This design was run with a modified .lib file in place of the original IHP SG13G2 PDK's. Gate delays, capacitances and power were changed (see the excerpt below), so these are not the results of the original IHP SG13G2. The PDK's .lef, .gds and wire RC files are unchanged.

<file path="src/rtl/cascade_counter.sv">
// rtl/cascade_counter.sv - cascadable modulo-N up/down counter with lookahead carry/borrow
// Define CASCADE_COUNTER_SATURATE_EN to saturate at the range ends instead of wrapping.
module cascade_counter #(
  parameter int WIDTH   = 4,
  parameter int MODULUS = 16
) (
  input  logic             clk,
  input  logic             reset,
  input  logic             en,
  input  logic             up,
  input  logic             carry_in,
  input  logic             load,
  input  logic [WIDTH-1:0] load_val,
  output logic [WIDTH-1:0] count,
  output logic             carry_out,
  output logic             wrapped
);

  localparam logic [WIDTH-1:0] MAX_COUNT = WIDTH'(MODULUS - 1);
  // One extra bit so MODULUS == 2**WIDTH is representable for the clamp compare.
  localparam logic [WIDTH:0]   MOD_EXT   = (WIDTH + 1)'(MODULUS);

  logic             step;
  logic             terminal;
  logic [WIDTH-1:0] load_clamped;

  assign step         = en & carry_in;
  assign terminal     = up ? (count == MAX_COUNT) : (count == '0);
  assign load_clamped = ({1'b0, load_val} < MOD_EXT) ? load_val : MAX_COUNT;

`ifdef CASCADE_COUNTER_SATURATE_EN
  assign carry_out = 1'b0;
`else
  assign carry_out = step & terminal & ~reset & ~load;
`endif

  always_ff @(posedge clk) begin
    if (reset) begin
      count   <= '0;
      wrapped <= 1'b0;
    end else if (load) begin
      count   <= load_clamped;
      wrapped <= 1'b0;
    end else if (step && terminal) begin
`ifdef CASCADE_COUNTER_SATURATE_EN
      count   <= count;
      wrapped <= 1'b0;
`else
      count   <= up ? '0 : MAX_COUNT;
      wrapped <= 1'b1;
`endif
    end else if (step) begin
      count   <= up ? count + 1'b1 : count - 1'b1;
      wrapped <= 1'b0;
    end else begin
      wrapped <= 1'b0;
    end
  end

endmodule

</file>
<file path="config.mk">
export PLATFORM = ihp-sg13g2
export DESIGN_NAME = cascade_counter
export DESIGN_NICKNAME = d
export VERILOG_FILES = /design/src/rtl/cascade_counter.sv
export SDC_FILE = /design/constraint.sdc
export NUM_CORES = 1
export LEC_CHECK = 0
export BUFFER_PORTS_ARGS = -buffer_cell sg13g2_buf_4
export CORE_AREA = 25 25 88 91
export DETAILED_ROUTE_END_ITERATION = 12
export DIE_AREA = 0 0 113 116
export LIB_FILES = /design/modified/sg13g2_stdcell_typ_1p20V_25C.lib
export SLEW_MARGIN = 5
export SYNTH_ARGS = -nofsm -noshare
export SYNTH_HDL_FRONTEND = slang
export SYNTH_SLANG_ARGS = --single-unit
</file>
<file path="constraint.sdc">
create_clock -name clk -period 1.1 [get_ports clk]
set_clock_uncertainty 0.15 [all_clocks]
set_input_delay 0.22 -clock clk [delete_from_list [all_inputs] [get_ports clk]]
set_output_delay 0.22 -clock clk [all_outputs]
set_load 0.02 [all_outputs]
</file>
<file path="ihp-sg13g2_excerpts/config.mk">
# Some lines of ihp-sg13g2/config.mk
# A value set with ?= is a default, which the design's own settings replace.
export DONT_USE_CELLS += \
sg13g2_lgcp_1 \
sg13g2_sighold \
sg13g2_slgcp_1 \
sg13g2_dfrbp_2
export CORE_MARGIN ?= 17.5
export PLACE_DENSITY ?= 0.65
export MIN_ROUTING_LAYER    ?= Metal2
export MAX_ROUTING_LAYER    ?= Metal5
</file>
<file path="ihp-sg13g2_excerpts/tech.lef">
# Some lines of ihp-sg13g2/lef/sg13g2_tech.lef
LAYER Metal2
  TYPE ROUTING ;
  DIRECTION VERTICAL ;
  PITCH 0.48 ;
  WIDTH 0.20 ;
END Metal2
LAYER Metal3
  TYPE ROUTING ;
  DIRECTION HORIZONTAL ;
  PITCH 0.42 ;
  WIDTH 0.20 ;
END Metal3
LAYER Metal4
  TYPE ROUTING ;
  DIRECTION VERTICAL ;
  PITCH 0.48 ;
  WIDTH 0.20 ;
END Metal4
LAYER Metal5
  TYPE ROUTING ;
  DIRECTION HORIZONTAL ;
  PITCH 0.42 ;
  WIDTH 0.20 ;
END Metal5
# Some lines of ihp-sg13g2/lef/sg13g2_stdcell.lef
SITE CoreSite
  CLASS CORE ;
  SIZE 0.48 BY 3.78 ;
END CoreSite
</file>
<file path="ihp-sg13g2_excerpts/setRC.tcl">
# Some lines of ihp-sg13g2/setRC.tcl
# Resistance in kohm and capacitance in pF, per um of wire. Final timing uses extracted values instead.
set_layer_rc -layer Metal2 -resistance 2.53519E-03 -capacitance 1.69121E-04
set_layer_rc -layer Metal3 -resistance 1.54329E-03 -capacitance 1.82832E-04
set_layer_rc -layer Metal4 -resistance 6.31424E-04 -capacitance 1.66454E-04
set_layer_rc -layer Metal5 -resistance 6.84051E-04 -capacitance 8.57431E-05
set_wire_rc -signal -resistance 2.07259E-03 -capacitance 1.73072E-04
set_wire_rc -clock -resistance 2.48603E-03 -capacitance 1.44812E-04
</file>
<file path="ihp-sg13g2_excerpts/modified/cells.lib">
/* modified .lib (not the original values) */
/* Excerpt of the modified library that the flow read. Cells: for some kinds of gate, the type with
   the most total area after synthesis (run 1). It also covers part of the worst setup path after
   layout (run 1). Some of that path's arcs have their delay table, with only the index points near
   the path's slews and loads. The other tables are samples, cut to their first index points.
   Everything else is left out. */
/* /design/modified/sg13g2_stdcell_typ_1p20V_25C.lib (modified) */
library (sg13g2_stdcell_typ_1p20V_25C) {
  delay_model : table_lookup;
  capacitive_load_unit (1,pf);
  leakage_power_unit : "1pW";
  time_unit : "1ns";
  voltage_unit : "1V";
  nom_voltage : 1.2;
  power_lut_template (POWER_7x7ds1) {
    variable_1 : input_transition_time;
    variable_2 : total_output_net_capacitance;
  }
  lu_table_template (TIMING_DELAY_7x7ds1) {
    variable_1 : input_net_transition;
    variable_2 : total_output_net_capacitance;
  }
  power_lut_template (passive_POWER_7x1ds1) {
    variable_1 : input_transition_time;
  }
  cell (sg13g2_a21oi_1) {
    area : 9.072;
    cell_leakage_power : 90.4368;
    pin (Y) {
      direction : "output";
      function : "!((A1*A2)+B1)";
      timing () {
        related_pin : "A1";
        timing_sense : negative_unate;
        timing_type : combinational;
        cell_rise (TIMING_DELAY_7x7ds1) {
          index_1 ("0.0186, 0.0966");
          index_2 ("0.001, 0.0234, 0.039");
          values ( \
            "0.0318989, 0.121518, 0.18274", \
            "0.0494005, 0.14359, 0.205101" \
          );
        }
      }
      internal_power () {
        related_pin : "B1";
        rise_power (POWER_7x7ds1) {
          index_1 ("0.0186, 0.0966, 0.174");
          index_2 ("0.001, 0.0234");
          values ( \
            "0.00229297, 0.00275047", \
            "0.00223219, 0.00249601", \
            "0.00238965, 0.00241774" \
          );
        }
      }
    }
    pin (A1) {
      direction : "input";
      capacitance : 0.00301392;
    }
    pin (A2) {
      direction : "input";
      capacitance : 0.00304949;
    }
    pin (B1) {
      direction : "input";
      capacitance : 0.00287829;
    }
  }
  cell (sg13g2_buf_4) {
    area : 14.5152;
    pin (X) {
      direction : "output";
      function : "A";
      timing () {
        related_pin : "A";
        timing_sense : positive_unate;
        timing_type : combinational;
        cell_rise (TIMING_DELAY_7x7ds1) {
          index_1 ("0.0186, 0.0966");
          index_2 ("0.001, 0.0936, 0.156");
          values ( \
            "0.0595247, 0.123036, 0.160015", \
            "0.0945521, 0.159057, 0.195843" \
          );
        }
      }
    }
    pin (A) {
      direction : "input";
      capacitance : 0.00262853;
    }
  }
  cell (sg13g2_buf_8) {
    area : 23.5872;
    cell_leakage_power : 519.518;
    pin (X) {
      direction : "output";
      function : "A";
    }
    pin (A) {
      direction : "input";
      capacitance : 0.0060817;
    }
  }
  cell (sg13g2_dfrbpq_1) {
    area : 48.9888;
    cell_leakage_power : 607.514;
    pin (Q) {
      direction : "output";
      function : "IQ";
    }
    pin (CLK) {
      direction : "input";
      capacitance : 0.00227114;
      internal_power () {
        rise_power (passive_POWER_7x1ds1) {
          index_1 ("0.0186, 0.0966");
          values ( \
            "0.0114887, 0.0110869" \
          );
        }
      }
    }
    pin (D) {
      direction : "input";
      capacitance : 0.00116409;
    }
    pin (RESET_B) {
      direction : "input";
      capacitance : 0.00417106;
    }
    ff (IQ,IQN) {
      clear : "RESET_B'";
      clocked_on : "CLK";
      next_state : "D";
    }
  }
  cell (sg13g2_dfrbpq_2) {
    area : 50.8032;
    pin (Q) {
      direction : "output";
      function : "IQ";
      timing () {
        related_pin : "CLK";
        timing_sense : non_unate;
        timing_type : rising_edge;
        cell_fall (TIMING_DELAY_7x7ds1) {
          index_1 ("0.0186, 0.0966, 0.174");
          index_2 ("0.001, 0.0468");
          values ( \
            "0.143445, 0.197085", \
            "0.175761, 0.22934", \
            "0.197532, 0.251106" \
          );
        }
      }
    }
    pin (CLK) {
      direction : "input";
      capacitance : 0.00227883;
    }
    pin (D) {
      direction : "input";
      capacitance : 0.00116709;
    }
    pin (RESET_B) {
      direction : "input";
      capacitance : 0.00420719;
    }
    ff (IQ,IQN) {
      clear : "RESET_B'";
      clocked_on : "CLK";
      next_state : "D";
    }
  }
  cell (sg13g2_inv_1) {
    area : 5.4432;
    cell_leakage_power : 87.5744;
    pin (Y) {
      direction : "output";
      function : "!(A)";
      timing () {
        related_pin : "A";
        timing_sense : negative_unate;
        timing_type : combinational;
        cell_rise (TIMING_DELAY_7x7ds1) {
          index_1 ("0.0186, 0.0966");
          index_2 ("0.001, 0.0234");
          values ( \
            "0.0222099, 0.0916887", \
            "0.0430201, 0.137569" \
          );
        }
      }
    }
    pin (A) {
      direction : "input";
      capacitance : 0.00255203;
    }
  }
  cell (sg13g2_mux2_2) {
    area : 19.9584;
    cell_leakage_power : 228.876;
    pin (X) {
      direction : "output";
      function : "(!S*A0)+(S*A1)";
      timing () {
        related_pin : "A0";
        timing_sense : positive_unate;
        timing_type : combinational;
        cell_fall (TIMING_DELAY_7x7ds1) {
          index_1 ("0.0186, 0.0966, 0.174");
          index_2 ("0.001, 0.0468");
          values ( \
            "0.0809674, 0.141876", \
            "0.103909, 0.164976", \
            "0.122979, 0.185501" \
          );
        }
      }
    }
    pin (A0) {
      direction : "input";
      capacitance : 0.00202362;
    }
    pin (A1) {
      direction : "input";
      capacitance : 0.00209895;
    }
    pin (S) {
      direction : "input";
      capacitance : 0.00368079;
    }
  }
  cell (sg13g2_nand2_1) {
    area : 7.2576;
    cell_leakage_power : 86.9328;
    pin (Y) {
      direction : "output";
      function : "!(A*B)";
      timing () {
        related_pin : "A";
        timing_sense : negative_unate;
        timing_type : combinational;
        cell_rise (TIMING_DELAY_7x7ds1) {
          index_1 ("0.0186, 0.0966, 0.174");
          index_2 ("0.001, 0.0234, 0.039");
          values ( \
            "0.0165841, 0.063408, 0.0949701", \
            "0.0319051, 0.0945445, 0.127232", \
            "0.0395509, 0.119215, 0.155807" \
          );
        }
      }
    }
    pin (A) {
      direction : "input";
      capacitance : 0.00242418;
    }
    pin (B) {
      direction : "input";
      capacitance : 0.00250162;
    }
  }
  cell (sg13g2_nor4_1) {
    area : 10.8864;
    cell_leakage_power : 93.7761;
    pin (Y) {
      direction : "output";
      function : "!(A+B+C+D)";
    }
    pin (A) {
      direction : "input";
      capacitance : 0.00212059;
    }
    pin (B) {
      direction : "input";
      capacitance : 0.00213213;
    }
    pin (C) {
      direction : "input";
      capacitance : 0.00211035;
    }
    pin (D) {
      direction : "input";
      capacitance : 0.00201114;
    }
  }
  cell (sg13g2_nor4_2) {
    area : 21.7728;
    pin (Y) {
      direction : "output";
      function : "!(A+B+C+D)";
      timing () {
        related_pin : "D";
        timing_sense : negative_unate;
        timing_type : combinational;
        cell_rise (TIMING_DELAY_7x7ds1) {
          index_1 ("0.0186, 0.0966");
          index_2 ("0.001, 0.0468");
          values ( \
            "0.0373595, 0.203948", \
            "0.0519223, 0.219319" \
          );
        }
      }
    }
    pin (A) {
      direction : "input";
      capacitance : 0.0040888;
    }
    pin (B) {
      direction : "input";
      capacitance : 0.00405918;
    }
    pin (C) {
      direction : "input";
      capacitance : 0.00402716;
    }
    pin (D) {
      direction : "input";
      capacitance : 0.00392912;
    }
  }
  cell (sg13g2_o21ai_1) {
    area : 9.072;
    cell_leakage_power : 89.9144;
    pin (Y) {
      direction : "output";
      function : "!((A1+A2)*B1)";
      timing () {
        related_pin : "A1";
        timing_sense : negative_unate;
        timing_type : combinational;
        cell_rise (TIMING_DELAY_7x7ds1) {
          index_1 ("0.0186, 0.0966, 0.174");
          index_2 ("0.001, 0.0234");
          values ( \
            "0.0394365, 0.13194", \
            "0.0562555, 0.151059", \
            "0.0671916, 0.167421" \
          );
        }
      }
    }
    pin (A1) {
      direction : "input";
      capacitance : 0.0034727;
    }
    pin (A2) {
      direction : "input";
      capacitance : 0.00344082;
    }
    pin (B1) {
      direction : "input";
      capacitance : 0.00330592;
    }
  }
  cell (sg13g2_or3_2) {
    area : 14.5152;
    cell_leakage_power : 124.381;
    pin (X) {
      direction : "output";
      function : "(A+B+C)";
    }
    pin (A) {
      direction : "input";
      capacitance : 0.00219784;
    }
    pin (B) {
      direction : "input";
      capacitance : 0.00214331;
    }
    pin (C) {
      direction : "input";
      capacitance : 0.0020372;
    }
  }
  cell (sg13g2_or4_1) {
    area : 14.5152;
    pin (X) {
      direction : "output";
      function : "(A+B+C+D)";
      timing () {
        related_pin : "A";
        timing_sense : positive_unate;
        timing_type : combinational;
        cell_fall (TIMING_DELAY_7x7ds1) {
          index_1 ("0.0186, 0.0966");
          index_2 ("0.001, 0.0234");
          values ( \
            "0.115521, 0.169441", \
            "0.131756, 0.185663" \
          );
        }
      }
    }
    pin (A) {
      direction : "input";
      capacitance : 0.00219967;
    }
    pin (B) {
      direction : "input";
      capacitance : 0.00212258;
    }
    pin (C) {
      direction : "input";
      capacitance : 0.00209473;
    }
    pin (D) {
      direction : "input";
      capacitance : 0.00202495;
    }
  }
  cell (sg13g2_tiehi) {
    area : 7.2576;
    cell_leakage_power : 66.1954;
    pin (L_HI) {
      direction : "output";
      function : "1";
    }
  }
  cell (sg13g2_xnor2_1) {
    area : 14.5152;
    cell_leakage_power : 247.354;
    pin (Y) {
      direction : "output";
      function : "!(A^B)";
      timing () {
        related_pin : "A";
        timing_sense : non_unate;
        timing_type : combinational;
        cell_rise (TIMING_DELAY_7x7ds1) {
          index_1 ("0.0186, 0.0966, 0.174");
          index_2 ("0.001, 0.0234, 0.039");
          values ( \
            "0.0565719, 0.193872, 0.287401", \
            "0.0852153, 0.227326, 0.321234", \
            "0.103009, 0.256222, 0.350941" \
          );
        }
      }
      internal_power () {
        related_pin : "B";
        rise_power (POWER_7x7ds1) {
          index_1 ("0.0186, 0.0966, 0.174");
          index_2 ("0.001, 0.0234, 0.039");
          values ( \
            "0.00644327, 0.0064165, 0.00627032", \
            "0.00617015, 0.00629785, 0.00626682", \
            "0.00617467, 0.00630914, 0.0062646" \
          );
        }
      }
    }
    pin (A) {
      direction : "input";
      capacitance : 0.00494718;
    }
    pin (B) {
      direction : "input";
      capacitance : 0.00447771;
    }
  }
}
</file>
The following results are with the modified .lib, not the original.
== Cells and area after synthesis (run 1), for the excerpt's cell types ==
{| class="wikitable"
|+ Instances and area
! cell type !! number !! area (um^2)
|-
| dfrbpq_1 || 5 || 244.9
|-
| a21oi_1 || 5 || 45.4
|-
| xnor2_1 || 3 || 43.5
|-
| o21ai_1 || 3 || 27.2
|-
| buf_8 || 1 || 23.6
|-
| nand2_1 || 3 || 21.8
|-
| nor4_1 || 2 || 21.8
|-
| mux2_2 || 1 || 20.0
|-
| or3_2 || 1 || 14.5
|-
| or4_1 || 1 || 14.5
|-
| inv_1 || 2 || 10.9
|-
| tiehi || 1 || 7.3
|-
| other types (7) || 7 || 85.3
|-
| total || 35 || 580.6
|}

== Cell delays on the worst setup path of the routed design (run 1) ==
With extracted wires. A load is pins plus wire; the timer also models wire resistance, so a delay can differ from the table's value at that load.

* Kind: reg2out
* Launch clock arrival: 0.1120 ns

{| class="wikitable"
|+ Arcs
! cell type !! timing arc !! edges !! wire delay to the input (ns) !! input slew (ns) !! output load (pF) !! cell delay (ns)
|-
| dfrbpq_2 || CLK -> Q || rise -> fall || 0.0000 || 0.0292 || 0.0197 || 0.1696
|-
| or4_1 || A -> X || fall -> fall || 0.0001 || 0.0368 || 0.0124 || 0.1465
|-
| mux2_2 || A0 -> X || fall -> fall || 0.0001 || 0.0441 || 0.0086 || 0.0986
|-
| nor4_2 || D -> Y || fall -> rise || 0.0002 || 0.0308 || 0.0041 || 0.0509
|-
| buf_4 || A -> X || rise -> rise || 0.0000 || 0.0605 || 0.0239 || 0.0941
|}

* Arrival time: 0.6724 ns
* Required time: 0.7300 ns
* Slack: 0.0576 ns

The following results are with the modified .lib, not the original.
==> qor.txt, run 1 <==
gr usage total -> 1.62%
Rows -> 17
ant diodes -> 0
I/O pin cnt -> 16
clock buffer depth -> 2
CTS tree -> built
Tcrit/Tclk final -> 94.8%
r2r worst-path depth -> 5
Crit-path slowest cell -> dfrbpq_2
Placer Congestion -> 0.498
Reg-to-Reg Start -> count[0]
post-synthesis cell type count -> 19
Num CTS Buffers -> 3
Yosys top cell area share -> 42.2%
Antenna Nets Post-Route -> 0
via count -> 318
share of layout cells above drive strength 1 -> 41.3%
clock-pin slew on the worst setup and hold paths -> 0.03 ns
Yosys top cell by area -> dfrbpq_1
fin crit period -> 1.04 ns
hpwl dp -> 1220 um
number of max-cap violations -> 0
final-report setup violation count -> 0
dpl ws -> 0.0692 ns
Max rail drop VDD -> 1.12 mV
power per cell area -> 515 nW/um2
Post-CTS Hold Fix Bufs -> 0
Hold EP -> count[0]
post-synthesis simple-gate area fraction -> 20.0%
crit-path max FO -> 6
Synth Flop Type -> dfrbpq_1
Leak Pwr -> 222 nW
setup TNS -> 0 ns
status -> complete, no violations
Pre-Repair DR Iteration Count -> 4
largest family of logic cells by synthesized area -> simple AND/OR/NAND/NOR gates
fin. max-slew vios -> 0
Worst-Margin Slew -> 0.0917 ns
Synth Register Bits -> 5
core area -> 4010 um2
hold depth -> 2
Reg-to-Reg End -> count[2]
Die Wd -> 113 um
DR vias/cell -> 5.05
largest net degree at the start of global routing -> 8
worst hold slack -> 0.0683 ns
Max Clock Freq -> 0.959 GHz
first-pass GRT wire length -> 2090 um
Avg Cell Area, Syn -> 16.6 um2
Avg WL per Cell -> 23.9 um
CTS root buffer -> buf_2
compound-cell area share of the yosys netlist -> 17.2%
1st-iter DRT viols -> 11
Rel. slew slack -> 96.3%
final hold vios -> 0
mux cell area share after synthesis -> 3.44%
critical path's largest stage delay -> 0.17 ns
synthesized instance count -> 35
Sink Count -> 5
post-route setup slack -> 0.0576 ns
total die area -> 13100 um2
htree depth -> 1
HP Class -> primary input to flop
Critical Path RT -> 0.73 ns
share of the yosys chip area belonging to registers -> 42.2%
dominant cells by area after synthesis -> dfrbpq_1, a21oi_1, xnor2_1
CP startpoint kind -> flop
Hold Crit Start -> reset
final net count -> 74
CP Class -> flop to output pin
Worst setup EP type -> output pin
crit path DAT -> 0.67 ns
# DRC -> 0
Yosys warning count -> 1
DIE HEIGHT -> 116 um
max-fanout violation count -> 0
Synth Cell Area -> 581 um2
number of global-route vias before repair -> 292
IO buf count -> 15
worst path cell trace -> or4_1 > mux2_2 > nor4_2 > buf_4
overall routed net length -> 1500 um
Reg2Reg Setup Slack -> 0.31 ns
# Taps -> 0
XOR/XNOR share of the synthesized area -> 10.0%
Fill cells -> 294
Layout area overhead -> 54.4%
Clock Latency Late Sink -> 0.11 ns
RSZ-0062 raised after global routing -> false
GRT overflow -> 0
initial antenna violation count -> 0
Initial Util -> 14.5%
Post-synth top cells -> a21oi_1, dfrbpq_1, nand2_1, o21ai_1, xnor2_1
## through the flow
stage	cell area, um2	std cells	power [W]	util (%)
CTS	847	58	0.000459	21.1
global route	896	63	0.000483	22.4
floorplan	610	39	0.000315	-
detailed placement	811	54	0.000355	20.2
global placement	811	54	0.000353	20.2
finish	896	63	0.000462	22.4
## report_power, final
part,switching (W),internal [W],total (W)
logic,0.0000347,0.0000473,0.0000820
clock network,0.0000382,0.0000628,0.000101
registers,0.00000684,0.000272,0.000278
## cell usage in the layout, fill, tap and decap left out
master     n
mux2_2     1
xnor2_1    3
buf_2      3
nor4_1     1
tiehi      5
a21o_1     1
or3_1      1
nand2_1    3
a21oi_1    5
or3_2      1
xor2_1     1
nand2_2    1
dfrbpq_2   3
o21ai_1    3
or4_1      1
buf_1      6
dfrbpq_1   2
nand4_1    1
a21oi_2    1
inv_1      3
nor4_2     1
buf_4     15
nand3_1    1
## layer usage
| metal | part of all wire [%] | global-route usage [%] | routed length [um] | vias up |
|---|---|---|---|---|
| Metal1 | - | - | - | 178 |
| Metal2 | 52 | 3.73 | 788 | 136 |
| Metal3 | 46 | 2.83 | 691 | 4 |
| Metal4 | 1.5 | 0 | 22 | 0 |
| Metal5 | 0 | 0 | 0 | - |
## layout make-up
type	instances	area [um2]	share of cell area, %
Multi-Input combinational cell	26	305	34.0
Timing Repair Buffer	21	261	29.1
Sequential cell	5	250	27.9
Tie cell	5	36.3	4.05
Clock buffer	3	27.2	3.04
Inverter	2	10.9	1.21
Clock inverter	1	5.44	0.607
## logic make-up (layout without fill, tap and decap cells)
| group | count (synthesis) | count (layout) |
|---|---|---|
| mux | 1 | 1 |
| flops | 5 | 5 |
| compound gates | 10 | 10 |
| simple gates | 11 | 11 |
| xor+xnor | 4 | 4 |
| other cells | 1 | 5 |
| buf+inv | 3 | 27 |
## flip-flops by register name, indices dropped and copies added, names as in the netlist
register / count
wrapped: 1
count: 4
## how the worst max path moves through the flow
stage	start	endpoint	slack, ns
detailed placement	up	carry_out	0.07
global route	count[0]	carry_out	0.02
CTS	count[0]	carry_out	0.01
finish	count[0]	carry_out	0.06
floorplan	count[0]	carry_out	0.07
global placement	up	carry_out	0.08
## critical path, delay by kind of cell (launching register included)
family                 cells  cell delay, ns
AND/OR/NAND/NOR            2            0.20
buffers and inverters      1            0.09
flip-flops                 1            0.17
multiplexers               1            0.10
## what timing repair did
action                     CTS  global route
setup endpoints to repair    1             1
gates cloned                 0             0
setup buffers                0             5
resized for setup            2             2
Note: power is estimated with default switching activity, not from simulation.
==> run 2, diff against run 1 <==
--- a/config.mk
+++ b/config.mk
@@ -6,9 +6,9 @@
 export NUM_CORES = 1
 export LEC_CHECK = 0
 export BUFFER_PORTS_ARGS = -buffer_cell sg13g2_buf_4
-export CORE_AREA = 25 25 88 91
+export CORE_AREA = 18 18 81 84
 export DETAILED_ROUTE_END_ITERATION = 12
-export DIE_AREA = 0 0 113 116
+export DIE_AREA = 0 0 99 102
 export LIB_FILES = /design/modified/sg13g2_stdcell_typ_1p20V_25C.lib
 export SLEW_MARGIN = 5
 export SYNTH_ARGS = -nofsm -noshare
The following results are with the modified .lib, not the original.
==> run 2 against run 1 <==
  * Utilization is 0.81 points lower
  * Critical endpoint unchanged
  * Hold slack better by 0.0042 ns
  * Sequential share of layout area is 0.64 points higher
==> qor.txt, run 2 (synthesized netlist as in run 1, its figures left out) <==
gr usage total -> 2.09% (+0.47 points)
clock buffer depth -> 2 (unchanged)
fin. max-slew vios -> 0 (unchanged)
overall routed net length -> 1290 um (-14%)
initial antenna violation count -> 0 (unchanged)
Die Wd -> 99 um (-12%)
Critical Path RT -> 0.73 ns (about the same)
Fill cells -> 297 (+1.0%)
share of layout cells above drive strength 1 -> 40.7% (-0.59 points)
CTS root buffer -> buf_2
commonest non-fill, non-tap cell in the layout -> buf_4
dpl ws -> 0.0802 ns (+0.0110 ns)
Most flops, register -> count
post-route setup slack -> 0.0622 ns (+0.00459 ns)
# Taps -> 0 (unchanged)
Metal2 Wirelength -> 687 um (-13%)
DR vias/cell -> 4.93 (-2.3%)
number of global-route vias before repair -> 339 (+16%)
Worst setup EP type -> output pin
Rows -> 17 (unchanged)
Tcrit/Tclk final -> 94.3% (-0.42 points)
via count -> 291 (-8.5%)
Hold Crit Start -> reset
first-pass GRT wire length -> 2130 um (+2.1%)
# DRC -> 0 (unchanged)
largest net degree at the start of global routing -> 8 (unchanged)
Leak Pwr -> 224 nW (+0.99%)
hold depth -> 2 (unchanged)
Num CTS Buffers -> 3 (unchanged)
clock-pin slew on the worst setup and hold paths -> 0.03 ns (about the same)
Avg WL per Cell -> 21.8 um (-8.4%)
CP Class -> flop to output pin
htree depth -> 1 (unchanged)
Max rail drop VDD -> 1.61 mV (+43%)
Post-CTS Hold Fix Bufs -> 0 (unchanged)
Reg-to-Reg Start -> count[0]
fin crit period -> 1.04 ns (-0.00459 ns)
fin cells -> 59 (-6.3%)
HP Class -> primary input to flop
GRT overflow -> 0 (unchanged)
crit-path max FO -> 7 (+1)
Antenna Nets Post-Route -> 0 (unchanged)
CP startpoint kind -> flop
power per cell area -> 526 nW/um2 (+2.1%)
CTS tree -> built
Placer Congestion -> 0.471 (-5.4%)
final-report setup violation count -> 0 (unchanged)
setup TNS -> 0 ns (unchanged)
Reg-to-Reg End -> count[1]
total die area -> 10100 um2 (-23%)
max FFs per register -> 4 (unchanged)
hpwl dp -> 1120 um (-8.7%)
Worst-Margin Slew -> 0.105 ns (+0.0131 ns)
crit path DAT -> 0.67 ns (about the same)
Clock Latency Late Sink -> 0.11 ns (about the same)
1st-iter DRT viols -> 21 (+10)
Metal3 wire length -> 590 um (-15%)
Reg2Reg Setup Slack -> 0.26 ns (-0.05 ns)
final hold vios -> 0 (unchanged)
core area -> 4010 um2 (unchanged)
commonest non-fill, non-tap cells in the layout -> buf_4, a21oi_1, tiehi, dfrbpq_1
Pre-Repair DR Iteration Count -> 4 (unchanged)
IO buf count -> 15 (unchanged)
Initial Util -> 14.5% (unchanged)
Top Registers -> count (4), wrapped (1)
Metal4 wire len -> 11 um (-50%)
max-fanout violation count -> 0 (unchanged)
Max Clock Freq -> 0.964 GHz (+0.44%)
ant diodes -> 0 (unchanged)
Sink Count -> 5 (unchanged)
I/O pin cnt -> 16 (unchanged)
status -> complete, no violations
DIE HEIGHT -> 102 um (-12%)
r2r worst-path depth -> 5 (unchanged)
final net count -> 70 (-5.4%)
Rel. slew slack -> 95.8% (-0.52 points)
Layout area overhead -> 48.7%
placed cells -> 55 (+1.9%)
RSZ-0062 raised after global routing -> false
number of max-cap violations -> 0 (unchanged)
Hold EP -> count[0]
-- run 2: area by class of cell --
type	count	area [um2]	share of cell area, %
multi-input cells	26	305	35.3
flip-flops and latches	5	247	28.6
repair buffers	17	232	26.9
tie cells	5	36.3	4.20
clock buffers	3	27.2	3.15
inverters	2	10.9	1.26
clock inverters	1	5.44	0.630
-- run 2: worst max-delay path: stages (launching register included) --
cell and delay, ns:
dfrbpq_2 0.17, or4_1 0.14, mux2_2 0.10, nor4_2 0.05
buf_4 0.09
-- run 2: per-layer routing --
metal   vias to the layer above  share of wire [%]  track usage, %
Metal5                        -                  0               0
Metal2                      117                 53            4.84
Metal3                        2                 46            3.60
Metal4                        0               0.85               0
Metal1                      172                  -               -
-- run 2: report_power, final --
| part | internal [W] | switching, W | total [W] |
|---|---|---|---|
| registers | 0.000270 | 0.00000651 | 0.000276 |
| logic | 0.0000443 | 0.0000331 | 0.0000774 |
| clock network | 0.0000628 | 0.0000375 | 0.000101 |
-- run 2: what timing repair did --
action / 4_1_cts / 5_1_grt
setup buffers: 0 / 0
setup endpoints to repair: 0 / 1
resized for setup: 0 / 2
-- run 2: worst max path at each step --
stage / from / to / slack [ns]
6_report: count[1] / carry_out / 0.06
5_1_grt: count[1] / carry_out / 0.004
4_1_cts: count[1] / carry_out / 0.02
3_5_place_dp: up / carry_out / 0.08
3_3_place_gp: up / carry_out / 0.08
2_1_floorplan: count[0] / carry_out / 0.07
-- run 2: through the flow --
step                      hold WS [ns]  instance area [um2]  util, %  total power (W)
after detailed placement         0.133                  818     20.4         0.000355
after CTS                       0.0670                  851     21.2         0.000457
after global routing            0.0650                  864     21.5         0.000484
after global placement           0.129                  818     20.4         0.000353
after floorplan                  0.111                  610        -         0.000315
final                           0.0725                  864     21.5         0.000454
==> run 3, diff against run 2 <==
==> constraint.sdc (replaced) <==
create_clock -name clk -period 1.1 [get_ports clk]
set_clock_uncertainty 0.15 [all_clocks]
set_input_delay 0.11 -clock clk [delete_from_list [all_inputs] [get_ports clk]]
set_output_delay 0.11 -clock clk [all_outputs]
set_load 0.02 [all_outputs]
The following results are with the modified .lib, not the original.
==> run 3 against run 2 <==
  * Die area unchanged
  * Maximum frequency shrank 0.87%
  * Combinational power increased by 20%
  * Sequential cell count stayed put
  * Cell count increased by 12%
  * Register-to-register slack got worse by 0.19 ns
  * Hold slack gained 0.029 ns
  * Global-route usage up 0.052 points
  * Critical path depth up 2
==> qor.txt, run 3 (synthesized netlist as in run 1, its figures left out) <==
status -> complete, no violations
DR vias/cell -> 4.82 (-2.3%)
Crit-path slowest cell -> dlygate4sd3_1
Leak Pwr -> 218 nW (-2.8%)
clock buffer depth -> 2 (unchanged)
IO buf count -> 15 (unchanged)
GRT overflow -> 0 (unchanged)
fin. max-slew vios -> 0 (unchanged)
Sw Ratio -> 17.4% (+0.44 points)
Critical Path RT -> 0.96 ns (+0.23 ns)
Clock Latency Late Sink -> 0.11 ns (about the same)
# Taps -> 0 (unchanged)
Largest delay share family, worst path -> buffers and inverters
commonest non-fill, non-tap cell in the layout -> buf_4
htree depth -> 1 (unchanged)
first-pass GRT wire length -> 2250 um (+5.4%)
Fill cells -> 290 (-2.4%)
Worst-Margin Slew -> 0.0987 ns (-0.00621 ns)
Placer Congestion -> 0.473 (+0.42%)
commonest non-fill, non-tap cells in the layout -> buf_4, dlygate4sd3_1, a21oi_1, tiehi
I/O pin cnt -> 16 (unchanged)
power per cell area -> 486 nW/um2 (-7.5%)
# DRC -> 0 (unchanged)
hpwl dp -> 1160 um (+3.8%)
worst path cell trace -> dlygate4sd3_1 > buf_4 > inv_2 > nand2_1 > a21oi_1 > dlygate4sd3_1
Rows -> 17 (unchanged)
Sink Count -> 5 (unchanged)
number of max-cap violations -> 0 (unchanged)
Antenna Nets Post-Route -> 0 (unchanged)
fin crit period -> 1.05 ns (+0.00908 ns)
Clk pwr share -> 21.9% (-0.2 points)
fin cells -> 66 (+12%)
core area -> 4010 um2 (unchanged)
CP Class -> primary input to flop
placed inst area -> 804 um2 (-1.8%)
share of layout cells above drive strength 1 -> 37.9% (-2.8 points)
WP buf/inv -> 4 (+3)
Max rail drop VDD -> 1.14 mV (-30%)
final-report setup violation count -> 0 (unchanged)
DIE HEIGHT -> 102 um (unchanged)
final net count -> 77 (+10%)
gr usage total -> 2.14% (+0.052 points)
HP Class -> primary input to flop
Die Wd -> 99 um (unchanged)
Avg WL per Cell -> 20.7 um (-5.3%)
Seq pwr share -> 58.5% (-2.3 points)
total power -> 0.000476 W (+4.9%)
largest net degree at the start of global routing -> 8 (unchanged)
number of global-route vias before repair -> 356 (+5.0%)
initial antenna violation count -> 0 (unchanged)
crit path DAT -> 0.91 ns (+0.24 ns)
final hold vios -> 0 (unchanged)
overall routed net length -> 1370 um (+5.9%)
placed cells -> 53 (-3.6%)
Top Registers -> count (4), wrapped (1)
clock-pin slew on the worst setup and hold paths -> 0.03 ns (about the same)
Pint -> 0.000393 W (+4.3%)
Num CTS Buffers -> 3 (unchanged)
Rel. slew slack -> 96.1% (+0.25 points)
CTS tree -> built
RSZ-0062 raised after global routing -> false
Post-Layout Inst Area -> 980 um2 (+13%)
Worst setup EP type -> flop
max-fanout violation count -> 0 (unchanged)
Pre-Repair DR Iteration Count -> 4 (unchanged)
total die area -> 10100 um2 (unchanged)
Most flops, register -> count
crit-path max FO -> 6 (-1)
Logic pwr share -> 19.6% (+2.6 points)
1st-iter DRT viols -> 32 (+52%)
CP dominant cell by count -> dlygate4sd3_1
max FFs per register -> 4 (unchanged)
sw power -> 0.0000830 W (+7.6%)
CP startpoint kind -> primary input
Layout area overhead -> 68.8%
Initial Util -> 14.5% (unchanged)
critical path's largest stage delay -> 0.30 ns (+0.13 ns)
via count -> 318 (+9.3%)
Max Clock Freq -> 0.955 GHz (-0.87%)
Tcrit/Tclk final -> 95.2% (+0.83 points)
CTS root buffer -> buf_2
setup TNS -> 0 ns (unchanged)
ant diodes -> 0 (unchanged)
run 3: cell count changes in the layout (fill, tap and decap cells not counted), sizes merged:
| cell | change |
|---|---|
| dlygate4sd3 | +8 |
| buf | -1 |
run 3: layout make-up:
cell class	instances	area [um2]	area share [%]
Inverter	2	12.7	1.30
Clock buffer	3	27.2	2.78
Timing Repair Buffer	24	356	36.3
Clock inverter	1	5.44	0.556
Sequential cell	5	249	25.4
Tie cell	5	36.3	3.70
Multi-Input combinational cell	26	294	30.0
run 3: timing repair:
action / CTS / global route
hold buffers: 8 / 0
gates resized for setup: 0 / 3
setup buffers: 0 / 1
hold endpoints to repair: 5 / 0
setup endpoints to repair: 0 / 2
run 3: tightest hold or removal path: stages:
cell and delay (ns):
buf_4 0.05, nand2_2 0.05, a21oi_2 0.02, xnor2_1 0.07, a21oi_1 0.04
run 3: layer usage:
metal	share of wire, %	GRT usage (%)	wire length (um)
Metal3	45	3.46	614
Metal4	3.2	0	43
Metal5	0	0	0
Metal2	52	5.27	707
run 3: power groups by stage:
stage | combinational (W) | sequential, W | clock [W]
2_1_floorplan | 0.0000333 | 0.000282 | 0
3_5_place_dp | 0.0000756 | 0.000279 | 0
5_1_grt | 0.000103 | 0.000280 | 0.000119
6_report | 0.0000932 | 0.000279 | 0.000104
3_3_place_gp | 0.0000742 | 0.000278 | 0
4_1_cts | 0.0000937 | 0.000277 | 0.000108
run 3: stage by stage:
stage | utilization (%) | worst slack [ns] | hold slack, ns
after global placement | 20.0 | 0.246 | 0.0725
final | 24.4 | 0.0531 | 0.101
after detailed placement | 20.0 | 0.234 | 0.0758
after CTS | 24.1 | 0.0120 | 0.108
after global routing | 24.4 | 0.000682 | 0.117
after floorplan | - | 0.178 | 0.000871
run 3: worst paths after layout:
check                 from  endpoint  slack [ns]  cells past startpoint
setup / recovery      load  count[0]        0.05                      6
hold reg to reg   count[3]  count[3]        0.17                      2
hold / removal          en  count[3]        0.10                      5
setup reg to reg  count[0]   wrapped        0.07                      4
